==> config.mk <==
export PLATFORM = ihp-sg13g2
export DESIGN_NAME = vga_timing_gen
export DESIGN_NICKNAME = d
export VERILOG_FILES = /design/src/rtl/vga_timing_pkg.sv /design/src/rtl/vga_sync_delay.sv /design/src/rtl/vga_timing_gen.sv
export SDC_FILE = /design/constraint.sdc
export NUM_CORES = 1
export LEC_CHECK = 0
export ABC_AREA = 1
export BUFFER_PORTS_ARGS = -buffer_cell sg13g2_buf_4
export CORE_MARGIN = 20
export CORE_UTILIZATION = 52
export DETAILED_ROUTE_END_ITERATION = 7
export GPL_TIMING_DRIVEN = 1
export PLACE_DENSITY = 0.9
export SYNTH_ARGS = -nofsm -noshare
export SYNTH_HDL_FRONTEND = slang
export SYNTH_SLANG_ARGS = --single-unit
==> constraint.sdc <==
create_clock -name pclk -period 1.2 [get_ports pclk]
set_input_delay 0.06 -clock pclk [delete_from_list [all_inputs] [get_ports pclk]]
set_output_delay 0.06 -clock pclk [all_outputs]
set_load 0.01 [all_outputs]
==> src/rtl/vga_timing_pkg.sv <==
// vga_timing_pkg: default 640x480@60 raster constants, counter widths
// and colour-bar helpers shared by the timing generator.
package vga_timing_pkg;

    localparam int X_W = 11;
    localparam int Y_W = 10;

    localparam int DEF_H_VISIBLE = 640;
    localparam int DEF_H_FRONT   = 16;
    localparam int DEF_H_SYNC    = 96;
    localparam int DEF_H_BACK    = 48;
    localparam int DEF_V_VISIBLE = 480;
    localparam int DEF_V_FRONT   = 10;
    localparam int DEF_V_SYNC    = 2;
    localparam int DEF_V_BACK    = 33;

    localparam logic [7:0] BAR_ON  = 8'hFF;
    localparam logic [7:0] BAR_OFF = 8'h00;

    function automatic int h_total(input int vis, input int fp,
                                   input int sy, input int bp);
        return vis + fp + sy + bp;
    endfunction

    function automatic int v_total(input int vis, input int fp,
                                   input int sy, input int bp);
        return vis + fp + sy + bp;
    endfunction

    // white, yellow, cyan, green, magenta, red, blue, black
    function automatic logic [23:0] bar_rgb(input logic [2:0] bar);
        return {bar[1] ? BAR_OFF : BAR_ON,
                bar[2] ? BAR_OFF : BAR_ON,
                bar[0] ? BAR_OFF : BAR_ON};
    endfunction

endpackage

==> src/rtl/vga_sync_delay.sv <==
// vga_sync_delay: N-deep shift register (N=0 is a wire) that re-times
// raster control bits to the pixel source latency.
module vga_sync_delay #(
    parameter int           N       = 2,
    parameter int           W       = 3,
    parameter logic [W-1:0] RST_VAL = '0
) (
    input  logic         pclk,
    input  logic         resetn,
    input  logic [W-1:0] d,
    output logic [W-1:0] q
);

    generate
        if (N == 0) begin : g_pass
            logic unused_clk;
            assign unused_clk = pclk ^ resetn;
            assign q = d;
        end else begin : g_dly
            logic [W-1:0] sr [N];

            always_ff @(posedge pclk or negedge resetn) begin
                if (!resetn) begin
                    for (int i = 0; i < N; i++) sr[i] <= RST_VAL;
                end else begin
                    sr[0] <= d;
                    for (int i = 1; i < N; i++) sr[i] <= sr[i-1];
                end
            end

            assign q = sr[N-1];
        end
    endgenerate

endmodule

==> src/rtl/vga_timing_gen.sv <==
// vga_timing_gen: raster counters, coordinate outputs and latency-aligned
// VGA/HDMI drive. Define VGA_TESTPATTERN_EN to replace in_* by colour bars.
module vga_timing_gen
    import vga_timing_pkg::*;
#(
    parameter int   H_VISIBLE     = DEF_H_VISIBLE,
    parameter int   H_FRONT       = DEF_H_FRONT,
    parameter int   H_SYNC        = DEF_H_SYNC,
    parameter int   H_BACK        = DEF_H_BACK,
    parameter int   V_VISIBLE     = DEF_V_VISIBLE,
    parameter int   V_FRONT       = DEF_V_FRONT,
    parameter int   V_SYNC        = DEF_V_SYNC,
    parameter int   V_BACK        = DEF_V_BACK,
    parameter logic HSYNC_POL     = 1'b0,
    parameter logic VSYNC_POL     = 1'b0,
    parameter int   PIXEL_LATENCY = 2
) (
    input  logic           pclk,
    input  logic           resetn,
    output logic [X_W-1:0] x,
    output logic [Y_W-1:0] y,
    output logic           active,
    output logic           line_start,
    output logic           frame_start,
    input  logic [7:0]     in_red,
    input  logic [7:0]     in_green,
    input  logic [7:0]     in_blue,
    output logic [7:0]     out_vga_red,
    output logic [7:0]     out_vga_green,
    output logic [7:0]     out_vga_blue,
    output logic           out_vga_blank,
    output logic           out_vga_hsync,
    output logic           out_vga_vsync
);

    localparam int H_TOTAL = h_total(H_VISIBLE, H_FRONT, H_SYNC, H_BACK);
    localparam int V_TOTAL = v_total(V_VISIBLE, V_FRONT, V_SYNC, V_BACK);

    localparam logic [X_W-1:0] H_VIS  = X_W'(H_VISIBLE);
    localparam logic [X_W-1:0] H_LAST = X_W'(H_TOTAL - 1);
    localparam logic [X_W-1:0] HS_ON  = X_W'(H_VISIBLE + H_FRONT);
    localparam logic [X_W-1:0] HS_OFF = X_W'(H_VISIBLE + H_FRONT + H_SYNC);
    localparam logic [Y_W-1:0] V_VIS  = Y_W'(V_VISIBLE);
    localparam logic [Y_W-1:0] V_LAST = Y_W'(V_TOTAL - 1);
    localparam logic [Y_W-1:0] VS_ON  = Y_W'(V_VISIBLE + V_FRONT);
    localparam logic [Y_W-1:0] VS_OFF = Y_W'(V_VISIBLE + V_FRONT + V_SYNC);

    localparam logic [2:0] CTL_RST = {~HSYNC_POL, ~VSYNC_POL, 1'b1};

    logic [X_W-1:0] hc;
    logic [Y_W-1:0] vc;
    logic           hsync_t;
    logic           vsync_t;
    logic [2:0]     ctl_d;
    logic [23:0]    src_rgb;

    always_ff @(posedge pclk or negedge resetn) begin
        if (!resetn) begin
            hc <= '0;
            vc <= '0;
        end else if (hc == H_LAST) begin
            hc <= '0;
            vc <= (vc == V_LAST) ? '0 : vc + 1'b1;
        end else begin
            hc <= hc + 1'b1;
        end
    end

    // Everything at reference T is registered from hc/vc together.
    always_ff @(posedge pclk or negedge resetn) begin
        if (!resetn) begin
            x           <= '0;
            y           <= '0;
            active      <= 1'b0;
            line_start  <= 1'b0;
            frame_start <= 1'b0;
            hsync_t     <= ~HSYNC_POL;
            vsync_t     <= ~VSYNC_POL;
        end else begin
            x           <= hc;
            y           <= vc;
            active      <= (hc < H_VIS) && (vc < V_VIS);
            line_start  <= (hc == '0);
            frame_start <= (hc == '0) && (vc == '0);
            hsync_t     <= (hc >= HS_ON && hc < HS_OFF) ? HSYNC_POL
                                                        : ~HSYNC_POL;
            vsync_t     <= (vc >= VS_ON && vc < VS_OFF) ? VSYNC_POL
                                                        : ~VSYNC_POL;
        end
    end

    vga_sync_delay #(
        .N       (PIXEL_LATENCY),
        .W       (3),
        .RST_VAL (CTL_RST)
    ) u_ctl_dly (
        .pclk   (pclk),
        .resetn (resetn),
        .d      ({hsync_t, vsync_t, ~active}),
        .q      (ctl_d)
    );

`ifdef VGA_TESTPATTERN_EN
    logic [2:0] bar_t;
    logic [2:0] bar_d;
    logic       unused_in;

    assign unused_in = ^{in_red, in_green, in_blue};

    always_comb begin
        bar_t = '0;
        for (int k = 1; k < 8; k++) begin
            if (x >= X_W'(k * H_VISIBLE / 8)) bar_t = 3'(k);
        end
    end

    vga_sync_delay #(
        .N       (PIXEL_LATENCY),
        .W       (3),
        .RST_VAL (3'd0)
    ) u_bar_dly (
        .pclk   (pclk),
        .resetn (resetn),
        .d      (bar_t),
        .q      (bar_d)
    );

    assign src_rgb = bar_rgb(bar_d);
`else
    assign src_rgb = {in_red, in_green, in_blue};
`endif

    always_ff @(posedge pclk or negedge resetn) begin
        if (!resetn) begin
            out_vga_red   <= '0;
            out_vga_green <= '0;
            out_vga_blue  <= '0;
            out_vga_blank <= 1'b1;
            out_vga_hsync <= ~HSYNC_POL;
            out_vga_vsync <= ~VSYNC_POL;
        end else begin
            out_vga_hsync <= ctl_d[2];
            out_vga_vsync <= ctl_d[1];
            out_vga_blank <= ctl_d[0];
            {out_vga_red, out_vga_green, out_vga_blue} <=
                ctl_d[0] ? 24'h0 : src_rgb;
        end
    end

endmodule

Word-level counts from Yosys, hierarchy flattened:

Cells that the tools add are included.

* $add $sub $neg: 2
* $lt $le $gt $ge: 6
* equal/unequal tests: 2
* muxes and demuxes: 5
* bitwise gates (word level): 1
* reductions and logical operators: 6

Operator list (count)
* 24-bit 2-to-1 mux: 1
* 11-bit by 10-bit less-than comparator with 1-bit output (second input constant): 2
* 10-bit by 9-bit less-than comparator with 1-bit output (second input constant): 2
* 11-bit by 1-bit adder with 11-bit output (second input constant): 1
* 11-bit by 10-bit equality test with 1-bit output (second input constant): 1
* 11-bit by 10-bit greater-or-equal comparator with 1-bit output (second input constant): 1
* 11-bit logical NOT: 1
* 11-bit 2-to-1 mux: 1
* 10-bit by 1-bit adder with 10-bit output (second input constant): 1
* 10-bit equality test (second input constant): 1
* 10-bit by 9-bit greater-or-equal comparator with 1-bit output (second input constant): 1
* 10-bit logical NOT: 1
* 10-bit 2-to-1 mux: 1
* 1-bit logical AND: 4
* 1-bit 2-to-1 mux: 2
* 1-bit inverter: 1

* register bits: 80
* input port bits: 26
* output and inout port bits: 51
* word-level logic and storage cells: 39

Longest topological paths before layout:

Gate-level depths: netlist of run 1.

* depth in word-level cells: 3
* mapped depth: 9
* gate-level depth less buffers: 9

By module:

A second synthesis of run 1 with hierarchy kept.

* cells, all modules: 233
* area total of the unflattened synthesis: 5241.8 µm²

By module, submodules not included
* vga_timing_gen: instances 1, cells each 218, area an instance 4882.6 µm², seq. area each 3625.2 µm²
* vga_sync_delay: instances 1, cells each 15, area an instance 359.3 µm², seq. area each 293.9 µm²

Least setup slack after synthesis of run 1:

No wires, ideal clock.

* path type: reg-to-reg
* start point: register hc[0]
* end point: register vc[3]
* library setup time: 124 ps
* data arrival time: 807 ps
* required time: 1076 ps
* slack: 269 ps
* stages on the path, launching flop included: 8
* buffers on the path: 1
* period minus slack after synthesis: 931 ps
* cell sequence: dfrbpq_1 -> nand2_2 -> nor2_2 -> nand2_2 -> nor2_2 -> buf_8 -> nand3_1 -> a21oi_1

* word-level cells in the longest chain between the ends: 1

RTL lines
* start: declaration: line vga_timing_gen.sv:50 `logic [X_W-1:0] hc;`
* start signal: assignment: line vga_timing_gen.sv:65 `hc <= hc + 1'b1;`
* 11-bit by 10-bit equality test with 1-bit output: line vga_timing_gen.sv:61 `end else if (hc == H_LAST) begin`
* end signal: assignment: line vga_timing_gen.sv:63 `vc <= (vc == V_LAST) ? '0 : vc + 1'b1;`
* end: declaration: line vga_timing_gen.sv:51 `logic [Y_W-1:0] vc;`

No other way between the ends.
A chain may end at the register's enable or synchronous reset.

Worst setup path after layout of run 1:

* start point: register hc[7]
* end point: register frame_start

* word-level cells in the longest chain between the ends: 2

RTL lines
* 11-bit logical NOT: line vga_timing_gen.sv:84 `frame_start <= (hc == '0) && (vc == '0);`
* 1-bit logical AND: line vga_timing_gen.sv:84
* end signal: assignment: line vga_timing_gen.sv:84
* end: declaration: line vga_timing_gen.sv:24 `output logic frame_start,`

No other way between the ends.

==> report_table.html, run 1 <==
<table>
<tr><th>Metric</th><th>Value</th></tr>
<tr><th colspan="2">STA</th></tr>
<tr><td>Slack of the critical path</td><td>-0.0288 ns</td></tr>
<tr><td>Maximum clock frequency</td><td>between 800 and 900 MHz</td></tr>
<tr><td>Worst Clk Skew</td><td>~0.0053 ns</td></tr>
<tr><td>Fin. Hold Viols</td><td>0</td></tr>
<tr><td>Setup Viol. Count Final</td><td>3</td></tr>
<tr><td>Min Clock Period, post-route</td><td>between 1 and 1.5 ns</td></tr>
<tr><td>Final clock period utilization by the worst path</td><td>102%</td></tr>
<tr><td>Max_slew headroom</td><td>between 80% and 90%</td></tr>
<tr><td>Final hold slack</td><td>between 0.15 and 0.2 ns</td></tr>
<tr><td>Worst slew pin tran</td><td>slightly below 0.3 ns</td></tr>
<tr><td>Max-fanout violation count</td><td>1</td></tr>
<tr><td>Pins Over Slew Limit</td><td>0</td></tr>
<tr><th colspan="2">Power and ir drop</th></tr>
<tr><td>Switching share of power</td><td>between 10% and 20%</td></tr>
<tr><td>Largest vdd supply drop</td><td>0.00533 V</td></tr>
<tr><td>Net Switching</td><td>approximately 0.00084 W</td></tr>
<tr><td>Pwr/cell area</td><td>751 nW/um2</td></tr>
<tr><td>Internal power consumption</td><td>~0.0047 W</td></tr>
<tr><td>Overall power of the completed layout</td><td>~0.0055 W</td></tr>
<tr><td>Combinational power share</td><td>roughly 4.4%</td></tr>
<tr><td>Leakage power of the design</td><td>roughly 220 nW</td></tr>
<tr><td>Sequential Power Share</td><td>between 60 and 70%</td></tr>
<tr><td>Clock network fraction of total power</td><td>between 30% and 40%</td></tr>
<tr><th colspan="2">GRT</th></tr>
<tr><td>Wire length of the first global-routing pass</td><td>~20 mm</td></tr>
<tr><td>Maximum number of pins on one net before global-route repair</td><td>17</td></tr>
<tr><td>Sum of overflow across all layers after global routing</td><td>0</td></tr>
<tr><td>Initial antenna violation count</td><td>0</td></tr>
<tr><td>Vias in the first global route</td><td>around 2400</td></tr>
<tr><td>Total routing resource utilization after global routing</td><td>under 10%</td></tr>
<tr><th colspan="2">Final layout</th></tr>
<tr><td>Final net count</td><td>420</td></tr>
<tr><td>Layout Cells excl Fill</td><td>392</td></tr>
<tr><td>Total inserted antenna cells</td><td>0</td></tr>
<tr><td>Fraction of final layout cells with drive strength greater than 1</td><td>29.6%</td></tr>
<tr><td>Area growth, synth to finish</td><td>41.1%</td></tr>
<tr><th colspan="2">Min path</th></tr>
<tr><td>Hold Crit Class</td><td>register to register</td></tr>
<tr><th colspan="2">Die</th></tr>
<tr><td>DIE HEIGHT</td><td>140 um</td></tr>
<tr><td>Tap Cells</td><td>0</td></tr>
<tr><td>Row count</td><td>25</td></tr>
<tr><td>Boundary Pins</td><td>77</td></tr>
<tr><td>Initial Utilization</td><td>55.5%</td></tr>
<tr><td>Width of the die</td><td>~140 um</td></tr>
<tr><td>CORE AREA</td><td>9430 um2</td></tr>
<tr><td>Floorplan die area</td><td>between 15000 and 20000 um2</td></tr>
<tr><th colspan="2">Setup path</th></tr>
<tr><td>Required time at the endpoint of the critical path</td><td>1.40 ns</td></tr>
<tr><td>Maximum fanout along the worst path</td><td>6</td></tr>
<tr><td>Nature of the critical path startpoint</td><td>register</td></tr>
<tr><td>Category of the most critical setup path</td><td>register to register</td></tr>
<tr><td>Critical path arrival</td><td>about 1.4 ns</td></tr>
<tr><td>Crit. End Element</td><td>register</td></tr>
<tr><th colspan="2">CTS</th></tr>
<tr><td>Maximum number of buffers from clock root to sink</td><td>2</td></tr>
<tr><td>Clock latency reported for the late side of the worst-skew pair</td><td>between 0.3 and 0.4 ns</td></tr>
<tr><td>Clock net sink count</td><td>80</td></tr>
<tr><td>CTS HTree Levels</td><td>4</td></tr>
<tr><td>Clock transition at the register clock pins on the worst setup and hold paths after CTS</td><td>0.03 ns</td></tr>
<tr><td>Clock tree from TritonCTS</td><td>done</td></tr>
<tr><td>Number of buffers added by the clock tree synthesis step</td><td>17</td></tr>
<tr><td>Clk Tree Root Cell</td><td>sg13g2_buf_4</td></tr>
<tr><th colspan="2">Detailed routing</th></tr>
<tr><td>Iteration-0 DRC Markers</td><td>approximately 210</td></tr>
<tr><td>Via density per instance</td><td>~6.4</td></tr>
<tr><td>Routed wire per std cell</td><td>38.4 um</td></tr>
<tr><td>Detailed-routing iteration count for the pre-antenna-repair pass</td><td>5</td></tr>
<tr><td>Post-DRT Antenna Nets</td><td>0</td></tr>
<tr><td>Final routed wirelength across all metal layers</td><td>around 15 mm</td></tr>
<tr><td>DR DRC count</td><td>0</td></tr>
<tr><td>Total vias in the final route</td><td>between 2000 and 3000</td></tr>
<tr><th colspan="2">Synthesis</th></tr>
<tr><td>Yosys Warn Count</td><td>1</td></tr>
<tr><td>Flop and latch count out of synthesis</td><td>80</td></tr>
<tr><td>Per-instance average area after synthesis</td><td>between 20 and 25 um2</td></tr>
<tr><td>Cells after synthesis</td><td>~250</td></tr>
<tr><td>Total standard cell area after synthesis</td><td>5230 um2</td></tr>
<tr><td>Part of the Yosys area used for sequential elements</td><td>74.9%</td></tr>
<tr><td>Unique cell type count in the Yosys netlist</td><td>18</td></tr>
<tr><td>Net count of the mapped netlist</td><td>between 200 and 300</td></tr>
<tr><th colspan="2">Placement</th></tr>
<tr><td>Total placed cells including tap cells</td><td>341</td></tr>
<tr><td>Pre-CTS setup slack</td><td>between 0.05 and 0.06 ns</td></tr>
<tr><td>DP HPWL</td><td>7.47 mm</td></tr>
<tr><td>Port Buffers</td><td>76</td></tr>
<tr><td>Gp weighted congestion</td><td>around 0.58</td></tr>
<tr><th colspan="2">Flow run</th></tr>
<tr><td>Number of max-cap violations</td><td>0</td></tr>
<tr><th colspan="2">Run status</th></tr>
<tr><td>Outcome</td><td>finished with violations</td></tr>
<tr><td>Violated checks</td><td>fanout limit, setup timing</td></tr>
</table>
-- area by class of cell --
| type | count | area (um2) |
|---|---|---|
| Sequential cell | 80 | 3920 |
| Fill cell | 252 | 2050 |
| Timing Repair Buffer | 132 | 1770 |
| Multi-Input combinational cell | 110 | 1010 |
| Clock buffer | 17 | 392 |
| Inverter | 53 | 292 |
-- placed cells by master, fill, tap and decap left out, drive strengths merged --
cell,n
a21o,1
a21oi,7
buf,124
dfrbpq,80
dlygate4sd3,25
inv,53
nand2,44
nand2b,1
nand3,13
nand4,3
nor2,21
nor2b,1
nor3,6
nor4,2
o21ai,1
xnor2,10
-- kinds of logic after synthesis --
kind of cell              Yosys count  share of synthesized area, %
DFF                                80                          74.9
and+or+nand+nor                    91                          14.3
xor gates and xnor gates           10                          2.77
buffers and inverters              57                          6.38
AOI/OAI and AO/OA                   9                          1.63
-- synthesized netlist by cell type --
cell | instances | area (um2)
sg13g2_a21oi_1 | 7 | 63.5
sg13g2_nor4_1 | 2 | 21.8
sg13g2_nor2_1 | 17 | 123
sg13g2_nor3_1 | 6 | 54.4
sg13g2_nor2b_1 | 1 | 9.07
sg13g2_dfrbpq_1 | 80 | 3920
sg13g2_nand3_1 | 13 | 118
sg13g2_nor2_2 | 4 | 43.5
sg13g2_nand2b_1 | 1 | 9.07
sg13g2_nand4_1 | 3 | 32.7
sg13g2_buf_1 | 3 | 21.8
sg13g2_nand2_1 | 39 | 283
sg13g2_buf_8 | 1 | 23.6
sg13g2_o21ai_1 | 1 | 9.07
sg13g2_nand2_2 | 5 | 54.4
sg13g2_inv_1 | 53 | 288
sg13g2_a21o_1 | 1 | 12.7
sg13g2_xnor2_1 | 10 | 145
-- stage by stage --
stage               utilization, %  area [um2]  setup TNS (ns)
global route                  78.3        7380          -0.703
CTS                           77.1        7270               0
detailed placement            68.4        6450               0
floorplan                        -        5230               0
global placement              68.4        6450               0
finish                        78.3        7380         -0.0564
-- power by group through the flow --
stage / clock network [W] / logic (W) / registers (W)
after floorplan: 0 / 0.0000135 / 0.00362
after detailed placement: 0 / 0.000165 / 0.00362
after CTS: 0.00168 / 0.000226 / 0.00358
after global routing: 0.00181 / 0.000255 / 0.00359
after global placement: 0 / 0.000159 / 0.00361
final: 0.00172 / 0.000245 / 0.00359
-- state kept, by name, summed over array words and instances, names as in the netlist, 3 cells and up --
| register | flops |
|---|---|
| hc | 11 |
| x | 11 |
| vc | 10 |
| y | 10 |
| out_vga_blue | 8 |
| out_vga_green | 8 |
| out_vga_red | 8 |
| u_ctl_dly.g_dly.sr | 3 |
| u_ctl_dly.q | 3 |
-- path summary, 6_finish.rpt --
check | slack, ns | endpoint | start | depth (start not counted)
setup reg to reg | -0.03 | frame_start | hc[7] | 6
setup / recovery | -0.03 | frame_start | hc[7] | 6
max in group asynchronous | 0.36 | x[8] | resetn | 4
min in group asynchronous | 0.32 | out_vga_green[6] | resetn | 2
hold reg to reg | 0.20 | u_ctl_dly.q[2] | u_ctl_dly.g_dly.sr[5] | 0
hold / removal | 0.20 | u_ctl_dly.q[2] | u_ctl_dly.g_dly.sr[5] | 0
-- worst max-delay path, stage by stage (launching register included) --
cell	delay (ns)
sg13g2_dfrbpq_1	0.19
sg13g2_buf_1	0.14
sg13g2_nor2_1	0.17
sg13g2_nand3_1	0.13
sg13g2_nor4_2	0.21
sg13g2_nand3_1	0.17
sg13g2_nor2_1	0.09
-- layer usage --
layer   vias up  routed length, um  GRT usage (%)
Metal1     1109                  -              -
Metal2     1247               7300           25.0
Metal3      171               6420           14.1
Metal4        0               1330           1.16
Metal5        -                  0              0
-- what timing repair did --
item,CTS,global route
resized for setup,1,12
endpoints found under the setup margin,3,14
setup buffers,2,8
hold buffers,25,0
endpoints found under the hold margin,25,0
pin swaps,2,4
(Power assumes the default switching activity.)
==> inputs of run 2 (changes only) <==
PLACE_DENSITY = 0.81   (was 0.9)
==> run 2 against run 1 <==
The run still ends with fanout limit, setup timing unresolved. Global-route usage decreased by 1.6 points. Clock skew up 0.0020 ns. Final area fell by 1.2%. Count of clock-buffer cells in the layout unchanged. Routed wire length decreased by 15%. Flip-flop and latch count is the same. Sequential share of layout area rose by 0.57 points. Sequential power hardly changed. First-iteration DRC count shrank 7.1%. Combinational power down 4%. Maximum frequency up 0.53%. Critical endpoint is now vc[8]. Largest power group unchanged. Highest routed layer unchanged.
==> report_table.html, run 2 (synthesis results as in run 1) <==
<table>
<tr><th>Metric</th><th>Value</th></tr>
<tr><th colspan="2">Run status</th></tr>
<tr><td>Outcome</td><td>finished with violations</td></tr>
<tr><td>Violated checks</td><td>fanout limit, setup timing</td></tr>
<tr><th colspan="2">STA</th></tr>
<tr><td>Maximum clock frequency</td><td>818 MHz (+0.53%)</td></tr>
<tr><td>Pins Over Slew Limit</td><td>0 (unchanged)</td></tr>
<tr><td>Slack of the critical path</td><td>-0.0224 ns (+0.00643 ns)</td></tr>
<tr><td>Worst slew pin tran</td><td>0.309 ns (+0.0197 ns)</td></tr>
<tr><td>Worst Clk Skew</td><td>0.00734 ns (+0.00205 ns)</td></tr>
<tr><td>Min Clock Period, post-route</td><td>1.22 ns (-0.00643 ns)</td></tr>
<tr><td>Max_slew headroom</td><td>87.7% (-0.79 points)</td></tr>
<tr><td>Max-fanout violation count</td><td>1 (unchanged)</td></tr>
<tr><td>Fin. Hold Viols</td><td>0 (unchanged)</td></tr>
<tr><td>RSZ-0062 raised after global routing</td><td>true</td></tr>
<tr><td>Final clock period utilization by the worst path</td><td>102% (-0.54 points)</td></tr>
<tr><td>Setup Viol. Count Final</td><td>2 (-1)</td></tr>
<tr><th colspan="2">GRT</th></tr>
<tr><td>Total routing resource utilization after global routing</td><td>8.11% (-1.6 points)</td></tr>
<tr><td>Vias in the first global route</td><td>2250 (-7.5%)</td></tr>
<tr><td>Initial antenna violation count</td><td>0 (unchanged)</td></tr>
<tr><td>Maximum number of pins on one net before global-route repair</td><td>17 (unchanged)</td></tr>
<tr><td>Wire length of the first global-routing pass</td><td>17.0 mm (-15%)</td></tr>
<tr><td>Sum of overflow across all layers after global routing</td><td>0 (unchanged)</td></tr>
<tr><th colspan="2">Detailed routing</th></tr>
<tr><td>Iteration-0 DRC Markers</td><td>196 (-7.1%)</td></tr>
<tr><td>Final routed wirelength across all metal layers</td><td>12.8 mm (-15%)</td></tr>
<tr><td>WL Metal4</td><td>398 um (-70%)</td></tr>
<tr><td>Highest metal layer used by the detailed router</td><td>Metal4</td></tr>
<tr><td>DR DRC count</td><td>0 (unchanged)</td></tr>
<tr><td>Detailed-routing iteration count for the pre-antenna-repair pass</td><td>4 (-1)</td></tr>
<tr><td>Post-DRT Antenna Nets</td><td>0 (unchanged)</td></tr>
<tr><td>Length of routed Metal3 wiring</td><td>5.63 mm (-12%)</td></tr>
<tr><td>Total vias in the final route</td><td>2349 (-7.0%)</td></tr>
<tr><td>Routed wire per std cell</td><td>33.1 um (-14%)</td></tr>
<tr><td>Metal2 layer wirelength in the final routing</td><td>6.77 mm (-7.3%)</td></tr>
<tr><td>Via density per instance</td><td>6.07 (-5.8%)</td></tr>
<tr><th colspan="2">Placement</th></tr>
<tr><td>DP HPWL</td><td>6.88 mm (-7.9%)</td></tr>
<tr><td>Port Buffers</td><td>76 (unchanged)</td></tr>
<tr><td>Placed instance area</td><td>6450 um2 (about the same)</td></tr>
<tr><td>Gp weighted congestion</td><td>0.569 (-1.5%)</td></tr>
<tr><th colspan="2">Final layout</th></tr>
<tr><td>Area growth, synth to finish</td><td>39.5%</td></tr>
<tr><td>Most common library cell in the layout ignoring fill and taps</td><td>sg13g2_dfrbpq_1</td></tr>
<tr><td>Fill cells</td><td>294 (+17%)</td></tr>
<tr><td>Largest registers ranked by flip-flop count</td><td>hc: 11 flops, x: 11 flops</td></tr>
<tr><td>Commonest cells after routing, fill and taps aside</td><td>sg13g2_dfrbpq_1 (80), sg13g2_buf_4 (77), sg13g2_inv_1 (53), sg13g2_nand2_1 (39), sg13g2_dlygate4sd3_1 (25)</td></tr>
<tr><td>Total inserted antenna cells</td><td>0 (unchanged)</td></tr>
<tr><td>Final net count</td><td>415 (-1.2%)</td></tr>
<tr><td>Fraction of final layout cells with drive strength greater than 1</td><td>27.9% (-1.7 points)</td></tr>
<tr><td>Post-route design area</td><td>7300 um2 (-1.2%)</td></tr>
<tr><th colspan="2">CTS</th></tr>
<tr><td>Clock latency reported for the late side of the worst-skew pair</td><td>0.33 ns (about the same)</td></tr>
<tr><td>Clock net sink count</td><td>80 (unchanged)</td></tr>
<tr><td>Maximum number of buffers from clock root to sink</td><td>2 (unchanged)</td></tr>
<tr><td>Clock tree from TritonCTS</td><td>done</td></tr>
<tr><td>Clk Tree Root Cell</td><td>sg13g2_buf_4</td></tr>
<tr><td>CTS HTree Levels</td><td>4 (unchanged)</td></tr>
<tr><td>Clock transition at the register clock pins on the worst setup and hold paths after CTS</td><td>0.03 ns (about the same)</td></tr>
<tr><td>Number of buffers added by the clock tree synthesis step</td><td>17 (unchanged)</td></tr>
<tr><th colspan="2">Min path</th></tr>
<tr><td>Critical hold path startpoint</td><td>u_ctl_dly.q[1]</td></tr>
<tr><td>Hold Crit Class</td><td>register to register</td></tr>
<tr><td>Cells on Worst Hold Path</td><td>0 (unchanged)</td></tr>
<tr><th colspan="2">Setup path</th></tr>
<tr><td>Critical path arrival</td><td>1.43 ns (about the same)</td></tr>
<tr><td>Worst setup path startpoint</td><td>hc[0]</td></tr>
<tr><td>Crit Reg-Reg Startpoint</td><td>hc[0]</td></tr>
<tr><td>Nature of the critical path startpoint</td><td>register</td></tr>
<tr><td>Required time at the endpoint of the critical path</td><td>1.41 ns (about the same)</td></tr>
<tr><td>Category of the most critical setup path</td><td>register to register</td></tr>
<tr><td>Logic depth of the worst register-to-register path</td><td>7 (+1)</td></tr>
<tr><td>Maximum fanout along the worst path</td><td>6 (unchanged)</td></tr>
<tr><td>Crit. End Element</td><td>register</td></tr>
<tr><th colspan="2">Die</th></tr>
<tr><td>Initial Utilization</td><td>55.5% (unchanged)</td></tr>
<tr><td>Floorplan die area</td><td>19700 um2 (unchanged)</td></tr>
<tr><td>CORE AREA</td><td>9430 um2 (unchanged)</td></tr>
<tr><td>Tap Cells</td><td>0 (unchanged)</td></tr>
<tr><td>Row count</td><td>25 (unchanged)</td></tr>
<tr><td>Boundary Pins</td><td>77 (unchanged)</td></tr>
<tr><td>Width of the die</td><td>140 um (unchanged)</td></tr>
<tr><td>DIE HEIGHT</td><td>140 um (unchanged)</td></tr>
<tr><th colspan="2">Power and ir drop</th></tr>
<tr><td>Pwr/cell area</td><td>757 nW/um2 (+0.71%)</td></tr>
<tr><td>Leakage power of the design</td><td>215 nW (-1.3%)</td></tr>
<tr><td>Overall power of the completed layout</td><td>0.00552 W (-0.45%)</td></tr>
<tr><td>Largest vdd supply drop</td><td>0.0116 V (+120%)</td></tr>
<tr><th colspan="2">Flow run</th></tr>
<tr><td>Number of max-cap violations</td><td>0 (unchanged)</td></tr>
</table>
-- run 2: cell count changes in the layout (fill, tap and decap cells not counted), sizes merged --
cell / previous run / this run
buf: 124 / 119
-- run 2: power by group --
part	total [W]	switching, W	internal (W)
sequential	0.00358	0.0000106	0.00357
clock	0.00171	0.000701	0.00100
combinational	0.000235	0.000102	0.000133
-- run 2: worst max-delay path, cell delays in order, from the launching register on --
cell and delay, ns:
sg13g2_dfrbpq_1 0.22, sg13g2_nand2_2 0.11, sg13g2_nor2_2 0.10, sg13g2_nand2_2 0.11
sg13g2_nor2_2 0.15, sg13g2_buf_2 0.14, sg13g2_nand4_1 0.15, sg13g2_a21oi_2 0.11
-- run 2: routing by layer --
layer | vias up | GRT usage [%]
Metal1 | 1094 | -
Metal4 | 0 | 0.214
Metal3 | 90 | 12.5
Metal2 | 1165 | 20.7
Metal5 | - | 0
-- run 2: cell type report --
class | instances | area, um2 | share of cell area, %
sequential | 80 | 3920 | 53.7
clock buffer | 17 | 392 | 5.37
timing repair buffer | 127 | 1710 | 23.4
multi-input combinational | 110 | 992 | 13.6
inverter | 53 | 288 | 3.95
-- run 2: what timing repair did --
item,4_1_cts,5_1_grt
gates resized for setup,0,3
hold buffers,25,0
setup endpoints to repair,0,6
endpoints found under the hold margin,25,0
setup buffers,0,6
-- run 2: path summary, 6_finish.rpt --
kind                                 endpoint  slack [ns]
worst max-delay path                    vc[8]       -0.02
worst min-delay path            out_vga_vsync        0.19
max in group asynchronous                y[5]        0.39
min in group asynchronous       out_vga_blank        0.34
worst min register to register  out_vga_vsync        0.19
worst max register to register          vc[8]       -0.02
-- run 2: through the flow --
step / hold WS [ns] / std cells / setup slack [ns] / setup TNS [ns] / util [%]
after CTS: 0.191 / 382 / 0.0814 / 0 / 76.8
after global placement: 0.184 / 340 / 0.177 / 0 / 68.3
final: 0.192 / 387 / -0.0224 / -0.0334 / 77.4
after global routing: 0.194 / 387 / -0.0741 / -0.334 / 77.4
after floorplan: 0.139 / 247 / 0.269 / 0 / -
after detailed placement: 0.184 / 340 / 0.109 / 0 / 68.3
==> inputs of run 3 (changes only) <==
CTS_BUF_LIST = sg13g2_buf_16   (was default)
==> run 3 against run 2 <==
The flow finishes with violations (fanout limit). Maximum frequency grew 4.5%. Die area did not move. Non-clock buffer count down 5. First-iteration DRC count shrank 5.6%. Via count increased by 1.9%. Sequential share of layout area decreased by 1.9 points. Combinational power shrank 7%. Final area increased by 3.6%. Clock power increased by 71%. Clock skew is 0.0020 ns lower. Critical endpoint is now hc[10]. Largest cell class unchanged. Highest routed layer is now Metal5.
==> report_table.html, run 3 (synthesis results as in run 1) <==
<table>
<tr><th>Metric</th><th>Value</th></tr>
<tr><th colspan="2">Final layout</th></tr>
<tr><td>Post-route design area</td><td>7560 um2 (+3.6%)</td></tr>
<tr><td>Commonest cells after routing, fill and taps aside</td><td>sg13g2_dfrbpq_1 (79), sg13g2_buf_4 (76), sg13g2_inv_1 (51), sg13g2_nand2_1 (39), sg13g2_buf_1 (26)</td></tr>
<tr><td>Total inserted antenna cells</td><td>0 (unchanged)</td></tr>
<tr><td>Most common library cell in the layout ignoring fill and taps</td><td>sg13g2_dfrbpq_1</td></tr>
<tr><td>Post-Route Utilization</td><td>80.2% (+2.8 points)</td></tr>
<tr><td>Fraction of final layout cells with drive strength greater than 1</td><td>29.1% (+1.2 points)</td></tr>
<tr><td>Final net count</td><td>410 (-1.2%)</td></tr>
<tr><td>Largest registers ranked by flip-flop count</td><td>hc: 11 flops, x: 11 flops</td></tr>
<tr><td>Area growth, synth to finish</td><td>44.6%</td></tr>
<tr><th colspan="2">Setup path</th></tr>
<tr><td>Most prevalent standard cell on the critical path</td><td>sg13g2_nor2_2</td></tr>
<tr><td>Flop-to-flop setup slack</td><td>0.03 ns (+0.05 ns)</td></tr>
<tr><td>Required time at the endpoint of the critical path</td><td>1.29 ns (-0.12 ns)</td></tr>
<tr><td>Category of the most critical setup path</td><td>register to register</td></tr>
<tr><td>Nature of the critical path startpoint</td><td>register</td></tr>
<tr><td>Critical path cell sequence</td><td>inv_1 &gt; nor2_2 &gt; nand2_2 &gt; buf_1 &gt; nor2_2 &gt; nand4_1 &gt; xnor2_1</td></tr>
<tr><td>Crit. End Element</td><td>register</td></tr>
<tr><td>Cell type group with the largest total delay on the critical path</td><td>simple AND/OR/NAND/NOR gates</td></tr>
<tr><td>Maximum fanout along the worst path</td><td>4 (-2)</td></tr>
<tr><td>Count of buffer and inverter cells on the critical path</td><td>2 (+1)</td></tr>
<tr><td>Crit path largest cell delay</td><td>0.23 ns (about the same)</td></tr>
<tr><td>Master of the slowest instance on the critical path</td><td>sg13g2_dfrbpq_1</td></tr>
<tr><td>Critical path arrival</td><td>1.26 ns (-0.17 ns)</td></tr>
<tr><th colspan="2">Placement</th></tr>
<tr><td>Placed instance area</td><td>6450 um2 (unchanged)</td></tr>
<tr><td>Port Buffers</td><td>76 (unchanged)</td></tr>
<tr><td>DP HPWL</td><td>6.88 mm (unchanged)</td></tr>
<tr><td>Gp weighted congestion</td><td>0.569 (unchanged)</td></tr>
<tr><th colspan="2">STA</th></tr>
<tr><td>Max-fanout violation count</td><td>1 (unchanged)</td></tr>
<tr><td>Final clock period utilization by the worst path</td><td>97.5% (-4.4 points)</td></tr>
<tr><td>Max_slew headroom</td><td>87.7% (about the same)</td></tr>
<tr><td>Min Clock Period, post-route</td><td>1.17 ns (-0.0527 ns)</td></tr>
<tr><td>Worst slew pin tran</td><td>0.309 ns (-0.000112 ns)</td></tr>
<tr><td>Fin. Hold Viols</td><td>0 (unchanged)</td></tr>
<tr><td>Maximum clock frequency</td><td>855 MHz (+4.5%)</td></tr>
<tr><td>Pins Over Slew Limit</td><td>0 (unchanged)</td></tr>
<tr><td>Setup Viol. Count Final</td><td>0 (-2)</td></tr>
<tr><td>Worst Clk Skew</td><td>0.00530 ns (-0.00204 ns)</td></tr>
<tr><th colspan="2">GRT</th></tr>
<tr><td>Initial antenna violation count</td><td>0 (unchanged)</td></tr>
<tr><td>Wire length of the first global-routing pass</td><td>18.5 mm (+8.4%)</td></tr>
<tr><td>Sum of overflow across all layers after global routing</td><td>0 (unchanged)</td></tr>
<tr><td>Maximum number of pins on one net before global-route repair</td><td>17 (unchanged)</td></tr>
<tr><td>Total routing resource utilization after global routing</td><td>8.95% (+0.84 points)</td></tr>
<tr><td>Vias in the first global route</td><td>2318 (+3.0%)</td></tr>
<tr><th colspan="2">Power and ir drop</th></tr>
<tr><td>Pwr/cell area</td><td>891 nW/um2 (+18%)</td></tr>
<tr><td>Clock network fraction of total power</td><td>43.4% (+13 points)</td></tr>
<tr><td>Largest vdd supply drop</td><td>0.00611 V (-47%)</td></tr>
<tr><td>Overall power of the completed layout</td><td>0.00674 W (+22%)</td></tr>
<tr><td>Leakage power of the design</td><td>211 nW (-1.5%)</td></tr>
<tr><td>Internal power consumption</td><td>0.00574 W (+22%)</td></tr>
<tr><td>Net Switching</td><td>0.000997 W (+23%)</td></tr>
<tr><td>Switching share of power</td><td>14.8% (+0.064 points)</td></tr>
<tr><td>Sequential Power Share</td><td>53.3% (-12 points)</td></tr>
<tr><td>Combinational power share</td><td>3.2% (-1.1 points)</td></tr>
<tr><th colspan="2">Detailed routing</th></tr>
<tr><td>Post-DRT Antenna Nets</td><td>0 (unchanged)</td></tr>
<tr><td>Via density per instance</td><td>6.26 (+3.2%)</td></tr>
<tr><td>Detailed-routing iteration count for the pre-antenna-repair pass</td><td>4 (unchanged)</td></tr>
<tr><td>DR DRC count</td><td>0 (unchanged)</td></tr>
<tr><td>Length of routed Metal3 wiring</td><td>5.78 mm (+2.6%)</td></tr>
<tr><td>WL Metal4</td><td>981 um (+150%)</td></tr>
<tr><td>Final routed wirelength across all metal layers</td><td>13.9 mm (+8.3%)</td></tr>
<tr><td>Metal2 layer wirelength in the final routing</td><td>7.10 mm (+4.9%)</td></tr>
<tr><td>Highest metal layer used by the detailed router</td><td>Metal5</td></tr>
<tr><td>Total vias in the final route</td><td>2393 (+1.9%)</td></tr>
<tr><td>Iteration-0 DRC Markers</td><td>185 (-5.6%)</td></tr>
<tr><td>Routed wire per std cell</td><td>36.3 um (+9.7%)</td></tr>
<tr><th colspan="2">CTS</th></tr>
<tr><td>Clock transition at the register clock pins on the worst setup and hold paths after CTS</td><td>0.02 ns (about the same)</td></tr>
<tr><td>CTS HTree Levels</td><td>4 (unchanged)</td></tr>
<tr><td>Clock tree from TritonCTS</td><td>done</td></tr>
<tr><td>Number of buffers added by the clock tree synthesis step</td><td>17 (unchanged)</td></tr>
<tr><td>Maximum number of buffers from clock root to sink</td><td>2 (unchanged)</td></tr>
<tr><td>Clock net sink count</td><td>80 (unchanged)</td></tr>
<tr><td>Clk Tree Root Cell</td><td>sg13g2_buf_16</td></tr>
<tr><td>Clock latency reported for the late side of the worst-skew pair</td><td>0.21 ns (-0.12 ns)</td></tr>
<tr><th colspan="2">Run status</th></tr>
<tr><td>Violated checks</td><td>fanout limit</td></tr>
<tr><td>Outcome</td><td>finished with violations</td></tr>
<tr><th colspan="2">Die</th></tr>
<tr><td>Row count</td><td>25 (unchanged)</td></tr>
<tr><td>Floorplan die area</td><td>19700 um2 (unchanged)</td></tr>
<tr><td>Tap Cells</td><td>0 (unchanged)</td></tr>
<tr><td>Boundary Pins</td><td>77 (unchanged)</td></tr>
<tr><td>Initial Utilization</td><td>55.5% (unchanged)</td></tr>
<tr><td>DIE HEIGHT</td><td>140 um (unchanged)</td></tr>
<tr><td>CORE AREA</td><td>9430 um2 (unchanged)</td></tr>
<tr><td>Width of the die</td><td>140 um (unchanged)</td></tr>
<tr><th colspan="2">Min path</th></tr>
<tr><td>Hold Crit Class</td><td>input port to register</td></tr>
<tr><th colspan="2">Flow run</th></tr>
<tr><td>Number of max-cap violations</td><td>0 (unchanged)</td></tr>
</table>
[run 3: final timing paths]
path                                   from                     to  cells past startpoint
worst min register to register      vsync_t  u_ctl_dly.g_dly.sr[4]                      0
worst max-delay path                  hc[2]                 hc[10]                      7
min in group asynchronous            resetn          out_vga_blank                      1
worst min-delay path            in_green[0]       out_vga_green[0]                      3
worst max register to register        hc[2]                 hc[10]                      7
max in group asynchronous            resetn       out_vga_green[7]                      3
[run 3: layout make-up]
class	count	area [um2]
clock buffer	17	771
inverter	53	292
sequential	80	3920
fill	244	1870
multi-input combinational	110	991
timing repair buffer	122	1590
[run 3: power by group through the flow]
stage	Combinational (W)	Sequential, W	Clock, W
after floorplan	0.0000135	0.00362	0
after global placement	0.000159	0.00361	0
after detailed placement	0.000165	0.00362	0
after CTS	0.000205	0.00359	0.00288
after global routing	0.000229	0.00359	0.00301
final	0.000218	0.00360	0.00293
[run 3: timing repair]
action / 4_1_cts / 5_1_grt
endpoints found under the setup margin: 0 / 10
endpoints found under the hold margin: 15 / 1
setup buffers: 0 / 9
gates resized for setup: 0 / 6
hold buffers: 15 / 1
[run 3: per-layer routing]
layer	vias up	GRT usage [%]
Metal5	-	0
Metal4	2	0
Metal2	1179	23.9
Metal1	1086	-
Metal3	126	13.2
[run 3: worst register-to-register path: cells and delay by family (launching register included)]
family / cells / stage delay, ns
DFF: 1 / 0.23
and+or+nand+nor: 4 / 0.48
buffers and inverters: 2 / 0.21
xor gates and xnor gates: 1 / 0.13
[run 3: per-stage QoR]
step	cells	TNS (ns)	setup slack, ns	hold slack, ns
floorplan	247	0	0.269	0.139
global placement	340	0	0.177	0.184
detailed placement	340	0	0.109	0.184
CTS	372	0	0.0565	0.000648
global route	382	-0.167	-0.0462	0.0137
finish	382	0	0.0303	0.0265
